==> src/rtl/ftq_rmem_pkg.sv <==
// Shared types for the FTQ redirect-info memory read arbiter.
// Optional write forwarding is enabled by FTQ_RMEM_BYPASS_EN.
package ftq_rmem_pkg;

  localparam int AW     = 6;
  localparam int DATA_W = 84;
  localparam int N_ENT  = 1 << AW;
  localparam int OWN_W  = 4;

  localparam int TOP_LSB  = 0;
  localparam int NOS_LSB  = 50;
  localparam int TOSR_LSB = 56;
  localparam int TOSW_LSB = 62;
  localparam int SCTR_LSB = 68;
  localparam int SSP_LSB  = 71;
  localparam int HIST_LSB = 75;

  typedef struct packed {
    logic [8:0]  hist_ptr;
    logic [3:0]  ssp;
    logic [2:0]  sctr;
    logic [5:0]  tosw;
    logic [5:0]  tosr;
    logic [5:0]  nos;
    logic [49:0] top_addr;
  } rentry_t;

  typedef struct packed {
    logic             valid;
    logic [OWN_W-1:0] owner;
    logic [AW-1:0]    addr;
  } pmap_t;

endpackage

==> src/rtl/ftq_redirect_mem_arb_if.sv <==
// Requester, write and memory-side bundle of the redirect-memory
// arbiter; slave is the arbiter, master is its environment.
interface ftq_redirect_mem_arb_if
  import ftq_rmem_pkg::*;
#(
  parameter int N_REQ = 4,
  parameter int N_RP  = 2
) ();

  logic [N_REQ-1:0]        req_valid;
  logic [N_REQ*AW-1:0]     req_addr;
  logic [N_REQ-1:0]        req_ready;
  logic [N_REQ-1:0]        rsp_valid;
  logic [N_REQ*DATA_W-1:0] rsp_data;
  logic [N_REQ-1:0]        rsp_hit;
  logic                    wr_valid;
  logic [AW-1:0]           wr_addr;
  logic [DATA_W-1:0]       wr_data;
  logic                    clear;
  logic [N_RP-1:0]         mem_ren;
  logic [N_RP*AW-1:0]      mem_raddr;
  logic [N_RP*DATA_W-1:0]  mem_rdata;
  logic                    mem_wen;
  logic [AW-1:0]           mem_waddr;
  logic [DATA_W-1:0]       mem_wdata;

  modport slave (
    input  req_valid, req_addr,
    input  wr_valid, wr_addr, wr_data,
    input  clear, mem_rdata,
    output req_ready, rsp_valid,
    output rsp_data, rsp_hit,
    output mem_ren, mem_raddr,
    output mem_wen, mem_waddr, mem_wdata
  );

  modport master (
    output req_valid, req_addr,
    output wr_valid, wr_addr, wr_data,
    output clear, mem_rdata,
    input  req_ready, rsp_valid,
    input  rsp_data, rsp_hit,
    input  mem_ren, mem_raddr,
    input  mem_wen, mem_waddr, mem_wdata
  );

endinterface

==> src/rtl/ftq_rmem_rr_grant.sv <==
// Round-robin picker: up to K one-hot grants out of N requests,
// searched in wrap-around order starting at ptr_i.
module ftq_rmem_rr_grant #(
  parameter int N  = 3,
  parameter int K  = 2,
  parameter int PW = (N > 1) ? $clog2(N) : 1
) (
  input  logic [N-1:0]        req_i,
  input  logic [PW-1:0]       ptr_i,
  output logic [K-1:0][N-1:0] gnt_o
);

  logic [N-1:0]   mask;
  logic [N-1:0]   rot;
  logic [N-1:0]   low;
  logic [2*N-1:0] dbl;

  always_comb begin
    mask  = req_i;
    gnt_o = '0;
    rot   = '0;
    low   = '0;
    dbl   = '0;
    for (int k = 0; k < K; k++) begin
      // rotate so ptr is bit 0, isolate lowest, rotate back
      dbl      = {mask, mask} >> ptr_i;
      rot      = dbl[N-1:0];
      low      = rot & (~rot + 1'b1);
      dbl      = {low, low} << ptr_i;
      gnt_o[k] = dbl[2*N-1:N];
      mask     = mask & ~gnt_o[k];
    end
  end

endmodule

==> src/rtl/ftq_redirect_mem_arb.sv <==
// FTQ redirect-info memory read arbiter and written-entry tracker.
// Define FTQ_RMEM_BYPASS_EN to forward writes into read responses.
module ftq_redirect_mem_arb
  import ftq_rmem_pkg::*;
#(
  parameter int N_REQ = 4,
  parameter int N_RP  = 2
) (
  input logic clock,
  input logic reset,
  ftq_redirect_mem_arb_if.slave bus
);

  localparam int NR = N_REQ - 1;
  localparam int PW = (NR > 1) ? $clog2(NR) : 1;

  pmap_t [N_RP-1:0]             pm_d, pm_q;
  logic [N_ENT-1:0]             bm_d, bm_q;
  logic [OWN_W-1:0]             rr_d, rr_q;
  logic [PW-1:0]                ptr;
  logic [N_RP-1:0][NR-1:0]      pick;
  logic [N_RP:0][NR-1:0]        pick_ext;
  logic [NR-1:0]                sel;
  logic [N_RP-1:0][DATA_W-1:0]  rd;
  logic [N_RP-1:0]              hit;

  assign ptr = PW'(rr_q - OWN_W'(1));

  ftq_rmem_rr_grant #(
    .N (NR),
    .K (N_RP),
    .PW(PW)
  ) u_grant (
    .req_i(bus.req_valid[N_REQ-1:1]),
    .ptr_i(ptr),
    .gnt_o(pick)
  );

  assign bus.mem_wen   = bus.wr_valid;
  assign bus.mem_waddr = bus.wr_addr;
  assign bus.mem_wdata = bus.wr_data;

  always_comb begin
    pick_ext      = {pick, {NR{1'b0}}};
    pm_d          = '0;
    sel           = '0;
    rr_d          = rr_q;
    bus.req_ready = '0;
    bus.mem_ren   = '0;
    bus.mem_raddr = '0;
    for (int p = 0; p < N_RP; p++) begin
      if (p == 0 && bus.req_valid[0]) begin
        pm_d[p].valid    = 1'b1;
        pm_d[p].owner    = '0;
        pm_d[p].addr     = bus.req_addr[0 +: AW];
        bus.req_ready[0] = 1'b1;
      end else begin
        // port 0 is taken by req 0, so picks shift up one port
        sel = bus.req_valid[0] ? pick_ext[p]
                               : pick_ext[p+1];
        for (int i = 0; i < NR; i++) begin
          if (sel[i]) begin
            pm_d[p].valid      = 1'b1;
            pm_d[p].owner      = OWN_W'(i + 1);
            pm_d[p].addr       = bus.req_addr[(i+1)*AW +: AW];
            bus.req_ready[i+1] = 1'b1;
            rr_d = (i + 1 == NR) ? OWN_W'(1)
                                 : OWN_W'(i + 2);
          end
        end
      end
      bus.mem_ren[p]            = pm_d[p].valid;
      bus.mem_raddr[p*AW +: AW] = pm_d[p].addr;
    end
  end

  always_comb begin
    bm_d = bus.clear ? '0 : bm_q;
    if (bus.wr_valid) bm_d[bus.wr_addr] = 1'b1;
  end

  always_ff @(posedge clock or negedge reset) begin
    if (!reset) begin
      pm_q <= '0;
      bm_q <= '0;
      rr_q <= OWN_W'(1);
    end else begin
      pm_q <= pm_d;
      bm_q <= bm_d;
      rr_q <= rr_d;
    end
  end

`ifdef FTQ_RMEM_BYPASS_EN
  logic [N_RP-1:0]             cap_vld_d, cap_vld_q;
  logic [N_RP-1:0][DATA_W-1:0] cap_dat_d, cap_dat_q;

  always_comb begin
    cap_vld_d = '0;
    cap_dat_d = '0;
    for (int p = 0; p < N_RP; p++) begin
      cap_vld_d[p] = pm_d[p].valid && bus.wr_valid
                     && bus.wr_addr == pm_d[p].addr;
      cap_dat_d[p] = bus.wr_data;
    end
  end

  always_ff @(posedge clock or negedge reset) begin
    if (!reset) begin
      cap_vld_q <= '0;
      cap_dat_q <= '0;
    end else begin
      cap_vld_q <= cap_vld_d;
      cap_dat_q <= cap_dat_d;
    end
  end
`endif

  always_comb begin
    rd            = '0;
    hit           = '0;
    bus.rsp_valid = '0;
    bus.rsp_data  = '0;
    bus.rsp_hit   = '0;
    for (int p = 0; p < N_RP; p++) begin
      rd[p]  = bus.mem_rdata[p*DATA_W +: DATA_W];
      hit[p] = bm_q[pm_q[p].addr];
`ifdef FTQ_RMEM_BYPASS_EN
      if (cap_vld_q[p]) rd[p] = cap_dat_q[p];
      if (bus.wr_valid && bus.wr_addr == pm_q[p].addr) begin
        rd[p]  = bus.wr_data;
        hit[p] = 1'b1;
      end
`endif
      for (int i = 0; i < N_REQ; i++) begin
        if (pm_q[p].valid && pm_q[p].owner == OWN_W'(i)) begin
          bus.rsp_valid[i]               = 1'b1;
          bus.rsp_data[i*DATA_W +: DATA_W] = rd[p];
          bus.rsp_hit[i]                 = hit[p];
        end
      end
    end
  end

endmodule

==> src/flat_wrapper.sv <==
// flat-port wrapper written by rule: the top's interface ports become plain ports
module ftq_redirect_mem_arb_flat import ftq_rmem_pkg::*;
#(
  parameter int N_REQ = 4,
  parameter int N_RP  = 2
)
  (clock, reset, bus_req_valid, bus_req_addr, bus_wr_valid, bus_wr_addr, bus_wr_data, bus_clear, bus_mem_rdata, bus_req_ready, bus_rsp_valid, bus_rsp_data, bus_rsp_hit, bus_mem_ren, bus_mem_raddr, bus_mem_wen, bus_mem_waddr, bus_mem_wdata);
  ftq_redirect_mem_arb_if #(.N_REQ(N_REQ), .N_RP(N_RP)) bus_i ();
  input logic clock;
  input logic reset;
  input wire logic [$bits(bus_i.req_valid)-1:0] bus_req_valid;
  input wire logic [$bits(bus_i.req_addr)-1:0] bus_req_addr;
  input wire logic [$bits(bus_i.wr_valid)-1:0] bus_wr_valid;
  input wire logic [$bits(bus_i.wr_addr)-1:0] bus_wr_addr;
  input wire logic [$bits(bus_i.wr_data)-1:0] bus_wr_data;
  input wire logic [$bits(bus_i.clear)-1:0] bus_clear;
  input wire logic [$bits(bus_i.mem_rdata)-1:0] bus_mem_rdata;
  output wire logic [$bits(bus_i.req_ready)-1:0] bus_req_ready;
  output wire logic [$bits(bus_i.rsp_valid)-1:0] bus_rsp_valid;
  output wire logic [$bits(bus_i.rsp_data)-1:0] bus_rsp_data;
  output wire logic [$bits(bus_i.rsp_hit)-1:0] bus_rsp_hit;
  output wire logic [$bits(bus_i.mem_ren)-1:0] bus_mem_ren;
  output wire logic [$bits(bus_i.mem_raddr)-1:0] bus_mem_raddr;
  output wire logic [$bits(bus_i.mem_wen)-1:0] bus_mem_wen;
  output wire logic [$bits(bus_i.mem_waddr)-1:0] bus_mem_waddr;
  output wire logic [$bits(bus_i.mem_wdata)-1:0] bus_mem_wdata;
  assign bus_i.req_valid = bus_req_valid;
  assign bus_i.req_addr = bus_req_addr;
  assign bus_i.wr_valid = bus_wr_valid;
  assign bus_i.wr_addr = bus_wr_addr;
  assign bus_i.wr_data = bus_wr_data;
  assign bus_i.clear = bus_clear;
  assign bus_i.mem_rdata = bus_mem_rdata;
  assign bus_req_ready = bus_i.req_ready;
  assign bus_rsp_valid = bus_i.rsp_valid;
  assign bus_rsp_data = bus_i.rsp_data;
  assign bus_rsp_hit = bus_i.rsp_hit;
  assign bus_mem_ren = bus_i.mem_ren;
  assign bus_mem_raddr = bus_i.mem_raddr;
  assign bus_mem_wen = bus_i.mem_wen;
  assign bus_mem_waddr = bus_i.mem_waddr;
  assign bus_mem_wdata = bus_i.mem_wdata;
  ftq_redirect_mem_arb #(.N_REQ(N_REQ), .N_RP(N_RP)) u_core (.clock(clock), .reset(reset), .bus(bus_i));
endmodule
==> config.mk <==
export PLATFORM = asap7
export DESIGN_NAME = ftq_redirect_mem_arb_flat
export DESIGN_NICKNAME = d
export VERILOG_FILES = /design/src/rtl/ftq_rmem_pkg.sv /design/src/rtl/ftq_redirect_mem_arb_if.sv /design/src/rtl/ftq_rmem_rr_grant.sv /design/src/rtl/ftq_redirect_mem_arb.sv /design/src/flat_wrapper.sv
export SDC_FILE = /design/constraint.sdc
export NUM_CORES = 1
export LEC_CHECK = 0
export BUFFER_PORTS_ARGS = -buffer_cell BUFx4_ASAP7_75t_R
export CAP_MARGIN = 0
export CORE_AREA = 1 1 24.5 24.7
export CORNER = TC
export CTS_CLUSTER_DIAMETER = 25
export DETAILED_ROUTE_END_ITERATION = 8
export DIE_AREA = 0 0 25.5 25.7
export SLEW_MARGIN = 20
export SYNTH_ARGS = -nofsm -noshare
export SYNTH_HDL_FRONTEND = slang
export SYNTH_SLANG_ARGS = --single-unit
==> constraint.sdc <==
# times in ps, capacitances in fF
create_clock -name clock -period 340 [get_ports clock]
set_input_delay 17 -clock clock [delete_from_list [all_inputs] [get_ports clock]]
set_output_delay 17 -clock clock [all_outputs]
set_load 10 [all_outputs]
==> reports/results.ini, run 1 <==
[status]
outcome=finished, violations left
violations=setup timing

[placed_design]
dp_hpwl_um=5740
io_buffers=574
finalWeightedCongestion=0.644
place_ws_ps=-22.5
placed_area_sq_um=193

[yosys]
synth_top_flop_cell=DFFASRHQNx1
synthesis.area_sq_um=136
synth_top_area_frac=0.332
yosysMostFrequentCell=AO22x1
synth_cell_types=34
synth_top_cell_by_area=AO22x1
yosys-top-cells-area=AO22x1 33%, DFFASRHQNx1 23%, BUFx2 11%
synthCells=1070
avgSynthCellArea_sq_um=0.127
seq_area_frac_synth=0.235
yosys_warnings=1
netlist_top_cells_count=343 x AO22x1, 212 x BUFx2, 84 x DFFASRHQNx1
synth-seq-cells=84
synth-async-reset-ratio=1.00

[clock_network]
numCtsBuffers=9
clk_path_buf_depth=2
cts_root_buf=BUFx8
cts_tree=built
cts_max_level=3
worstSkewPairLatency_ps=55
cts.sinks=84
clk_pin_slew_worst_paths_ps=17

[worst_setup_path]
path_max_fanout=16
start_kind=register
cp.required_ps=323
worstSetupPathType=reg2out
rrSetupSlack_ps=55
end_kind=primary output
worstPathArrival_ps=404

[route]
vias_per_cell=8.53
drt_iter0_markers=278
dr.pass1.iters=4
post_drt_wl_per_cell_um=4.27
vias=16100
routed_wl_um=8060
ant_nets=0
drcViolationCount=0

[die]
die_area_sq_um=655
io_pins=743
rows=87
start_util=0.246
die_h_um=25.7
die_w_um=25.5
core_area_sq_um=551

[grt]
grt_pass1_vias=13500
grt_overflow_total=0
grt_pass1_wl_um=10000
grt_max_degree=87
track_usage=0.129

[layout]
nets=2000
diodes=0
syn_to_final_growth_pct=74.7
utilization=0.431
drive_gt1_frac=0.665
final.fill_count=2548
final_area_sq_um=237

[timing]
slew_violations=0
rsz0062_at_grt=yes
fin_crit_ps=421
fin_hold_ws_ps=3.09
finalClockSkew_ps=3.01
setup_slack_ps=-81.1
finalHoldViolCount=0
setup_viol=267
period_share=1.24
fmax_ghz=2.37
worst_slew_pin_slew_ps=251
relSlewSlack=0.215

[power_and_ir_drop]
p_leak_nw=276
ir_drop_mv=2.45
p_total_mw=2.75
cellPowerDensity_nw_per_um2=11600

[hold_path]
hold_path.class=in2reg

[run]
maxCapViolations=0

==> what timing repair did <==
action / 4_1_cts / 5_1_grt
setup buffers: 30 / 50
endpoints found under the setup margin: 348 / 348
resized for setup: 470 / 645
cloned: 19 / 34
hold endpoints to repair: 30 / 0
pin swaps: 49 / 138
hold buffers: 6 / 0
==> through the flow <==
| step | TNS (ps) | instances |
|---|---|---|
| global route | -7123 | 1889 |
| floorplan | 0 | 1153 |
| global placement | -87.3 | 1744 |
| detailed placement | -89.1 | 1744 |
| CTS | -916 | 1814 |
| finish | -5462 | 1889 |
==> registers in the layout, indices dropped and copies added, names as in the netlist <==
| name | flops |
|---|---|
| u_core.bm_q | 64 |
| u_core.rr_q | 2 |
| u_core.pm_q | 18 |
==> cell families (layout without fill, tap and decap cells) <==
logic type,after synthesis,after routing,synth area share
compound gates,543,543,0.513
buf+inv,283,842,0.146
simple gates,155,158,0.102
flops,84,84,0.235
fa+ha+maj,2,2,0.00193
xor+xnor,2,2,0.00236
other cells,1,84,0.000322
==> cell type report <==
cell class	instances	area, sq um	area share
flip-flops and latches	84	31.8	0.134
inverters	61	2.84	0.0120
clock inverters	3	0.525	0.00221
multi-input cells	705	89.4	0.377
well taps	174	5.07	0.0214
tie cells	84	3.67	0.0155
clock buffers	13	2.20	0.00929
repair buffers	765	101	0.428
==> worst paths after layout <==
check	end	start	depth (start not counted)
min in group asynchronous	u_core.bm_q[23]	reset	2
worst min-delay path	u_core.pm_q[15]	bus_req_addr[22]	2
max in group asynchronous	u_core.bm_q[20]	reset	3
worst max register to register	u_core.pm_q[0]	u_core.rr_q[1]	8
worst max-delay path	bus_rsp_hit[2]	u_core.pm_q[11]	10
worst min register to register	u_core.bm_q[9]	u_core.bm_q[9]	1
==> critical path, cell delays in order, from the launching register on <==
cell         delay (ps)
DFFASRHQNx1          67
BUFx3                32
BUFx12f              24
NAND2x1               9
OA211x2              36
AO21x1               24
OR4x1                38
AND4x1               19
AO32x1               39
AO21x2               32
BUFx6f               24
==> where the power goes <==
group / leakage, nW / total [mW] / switching [mW] / internal, mW
combinational: 260 / 2.30 / 1.33 / 0.974
clock: 3.40 / 0.240 / 0.109 / 0.130
sequential: 12.5 / 0.211 / 0.0141 / 0.197
total: 275 / 2.75 / 1.45 / 1.30
==> per-layer routing <==
layer / GRT usage / wire length (um)
M2: 0.258 / 2680
M3: 0.233 / 3470
M4: 0.0916 / 1280
M5: 0.0408 / 468
M6: 0.0185 / 96
M7: 0.00769 / 58
==> cell usage in the layout (no fill, tap or decap), types with 4 or more instances in the layout <==
cell type	instances
OR5x1	5
AND3x1	6
BUFx12f	42
BUFx8	12
OA21x2	6
NAND2x1	57
AO32x1	5
OR3x1	24
BUFx6f	362
AO21x2	4
NOR2x1	28
AND2x2	9
BUFx4	241
AND3x4	11
TIEHIx1	84
OAI22x1	65
BUFx2	9
DFFASRHQNx1	84
AO21x1	50
OR4x1	4
BUFx4f	28
AO221x1	9
AO22x1	92
AO22x2	251
INVx1	55
OR2x2	8
OA211x2	42
AO222x2	6
BUFx3	76
BUFx16f	6
Power figures use the tool's default switching activity.
==> run 2: changes to the inputs <==
- PLACE_DENSITY: unset -> 0.53
- SETUP_SLACK_MARGIN: unset -> 15.0
==> run 2 against run 1 <==
Effect of this change:
- the run still ends with setup timing unresolved
- non-clock buffer count grew 21
- critical path depth did not move
- sequential power barely moved
- final cell count rose by 0.95%
- via count is 0.13% higher
- clock skew is 0.28 ps lower
- design area increased by 3.2%
- global-route usage rose by 0.67 points
- critical path type unchanged
- largest power group unchanged
==> reports/results.ini, run 2 (synthesis gave the netlist of run 1 again) <==
[layout]
mostFrequentLayoutCells=403 x BUFx6f, 319 x AO22x2, 222 x BUFx4, 84 x DFFASRHQNx1, 84 x TIEHIx1
final_area_sq_um=245
final.fill_count=2599
layout_commonest_cell=BUFx6f
diodes=0
nets=2018
largest_reg_flops=64
largest_register=u_core.bm_q
layoutNonFillerInstCount=1907
drive_gt1_frac=0.710
utilization=0.444
largestRegisters=u_core.bm_q: 64 flops, u_core.pm_q: 18 flops, u_core.rr_q: 2 flops
syn_to_final_growth_pct=80.4

[status]
violations=setup timing
outcome=finished, violations left

[clock_network]
worstSkewPairLatency_ps=55
clk_pin_slew_worst_paths_ps=17
cts_max_level=3
clk_path_buf_depth=2
cts.sinks=84
cts_tree=built
cts_root_buf=BUFx8
numCtsBuffers=9

[run]
maxCapViolations=0

[die]
start_util=0.246
io_pins=743
core_area_sq_um=551
die_h_um=25.7
die_w_um=25.5
die_area_sq_um=655
rows=87

[grt]
grt_max_degree=87
track_usage=0.136
grt_pass1_wl_um=10400
grt_overflow_total=0
grt_pass1_vias=13700

[route]
vias=16100
vias_per_cell=8.46
dr.pass1.iters=4
drcViolationCount=0
drt_iter0_markers=364
routed_wl_um=8200
ant_nets=0
post_drt_wl_per_cell_um=4.30

[timing]
finalSetupTns_ps=-6084
setup_slack_ps=-85.0
fin_crit_ps=425
relSlewSlack=0.507
fmax_ghz=2.35
setup_viol=303
slew_violations=0
finalHoldViolCount=0
period_share=1.25
rsz0062_at_grt=yes
worst_slew_pin_slew_ps=158
finalClockSkew_ps=2.74

[worst_setup_path]
cp.required_ps=323
worstSetupPathType=reg2out
path_max_fanout=12
end_kind=primary output
worstPathArrival_ps=408
start_kind=register

[placed_design]
finalWeightedCongestion=0.640
io_buffers=574
dp.cells=1752
placed_area_sq_um=194
dp_hpwl_um=6000

[hold_path]
hold_path.class=in2reg

[power_and_ir_drop]
p_leak_nw=298
cellPowerDensity_nw_per_um2=11500
ir_drop_mv=3.18

-- run 2: cell count changes in the layout (fill, tap and decap cells not counted), moves of 4 or more --
cell | before | now
BUFx4 | 241 | 222
BUFx3 | 76 | 72
BUFx12f | 42 | 67
AO22x2 | 251 | 319
AO22x1 | 92 | 24
BUFx6f | 362 | 403
BUFx4f | 28 | 5
-- run 2: final cells by class --
type,count,area (sq um),share of cell area
multi-input combinational,702,90.0,0.368
tap,174,5.07,0.0207
clock buffer,14,2.17,0.00888
timing repair buffer,786,109,0.445
clock inverter,2,0.204,0.000834
sequential,84,31.8,0.130
inverter,61,2.81,0.0115
tie,84,3.67,0.0150
-- run 2: worst max-delay path, cell delays in order, from the launching register on --
cell and delay (ps):
DFFASRHQNx1 61, BUFx6f 28, BUFx12f 22, BUFx4f 21
OA211x2 30, AO21x1 27, OR2x2 25, OA221x2 31
AO32x1 42, AO21x2 33, BUFx6f 23
-- run 2: path summary, 6_finish.rpt --
check / endpoint / depth (start not counted) / slack, ps / startpoint
min: u_core.pm_q[15] / 2 / 6 / bus_req_addr[22]
max: bus_rsp_hit[1] / 10 / -85 / u_core.pm_q[11]
min in group asynchronous: u_core.bm_q[21] / 3 / 10 / reset
max in group asynchronous: u_core.bm_q[50] / 4 / 232 / reset
max reg2reg: u_core.pm_q[12] / 7 / 61 / u_core.rr_q[0]
min reg2reg: u_core.bm_q[19] / 1 / 55 / u_core.bm_q[19]
-- run 2: stage by stage --
step | worst slack (ps) | power (mW) | hold slack (ps)
2_1_floorplan | 6.47 | 1.49 | -9.67
3_3_place_gp | -28.3 | 1.99 | 34.2
3_5_place_dp | -29.6 | 1.99 | 34.2
4_1_cts | -79.1 | 2.56 | 0.325
5_1_grt | -88.7 | 2.86 | 1.88
6_report | -85.0 | 2.81 | 5.68
-- run 2: report_power, final --
| group | internal, mW | switching (mW) | leakage, nW | total, mW |
|---|---|---|---|---|
| Clock | 0.124 | 0.103 | 3.15 | 0.227 |
| Combinational | 1.03 | 1.34 | 283 | 2.37 |
| Sequential | 0.197 | 0.0144 | 12.5 | 0.212 |
-- run 2: timing repair --
item / CTS / global route
resized for setup: 673 / 637
cloned: 33 / 20
hold buffers: 6 / 1
endpoints found under the setup margin: 353 / 355
setup buffers: 44 / 51
endpoints found under the hold margin: 59 / 1
pin swaps: 64 / 187
-- run 2: routing by layer --
layer  global-route usage  up-vias  wire [um]
M7                0.00203        -         18
M4                 0.0965      464       1260
M6                 0.0135        5         86
M3                  0.251     1526       3540
M1                      -     5288          -
M2                  0.266     8782       2760
M5                 0.0483       77        534
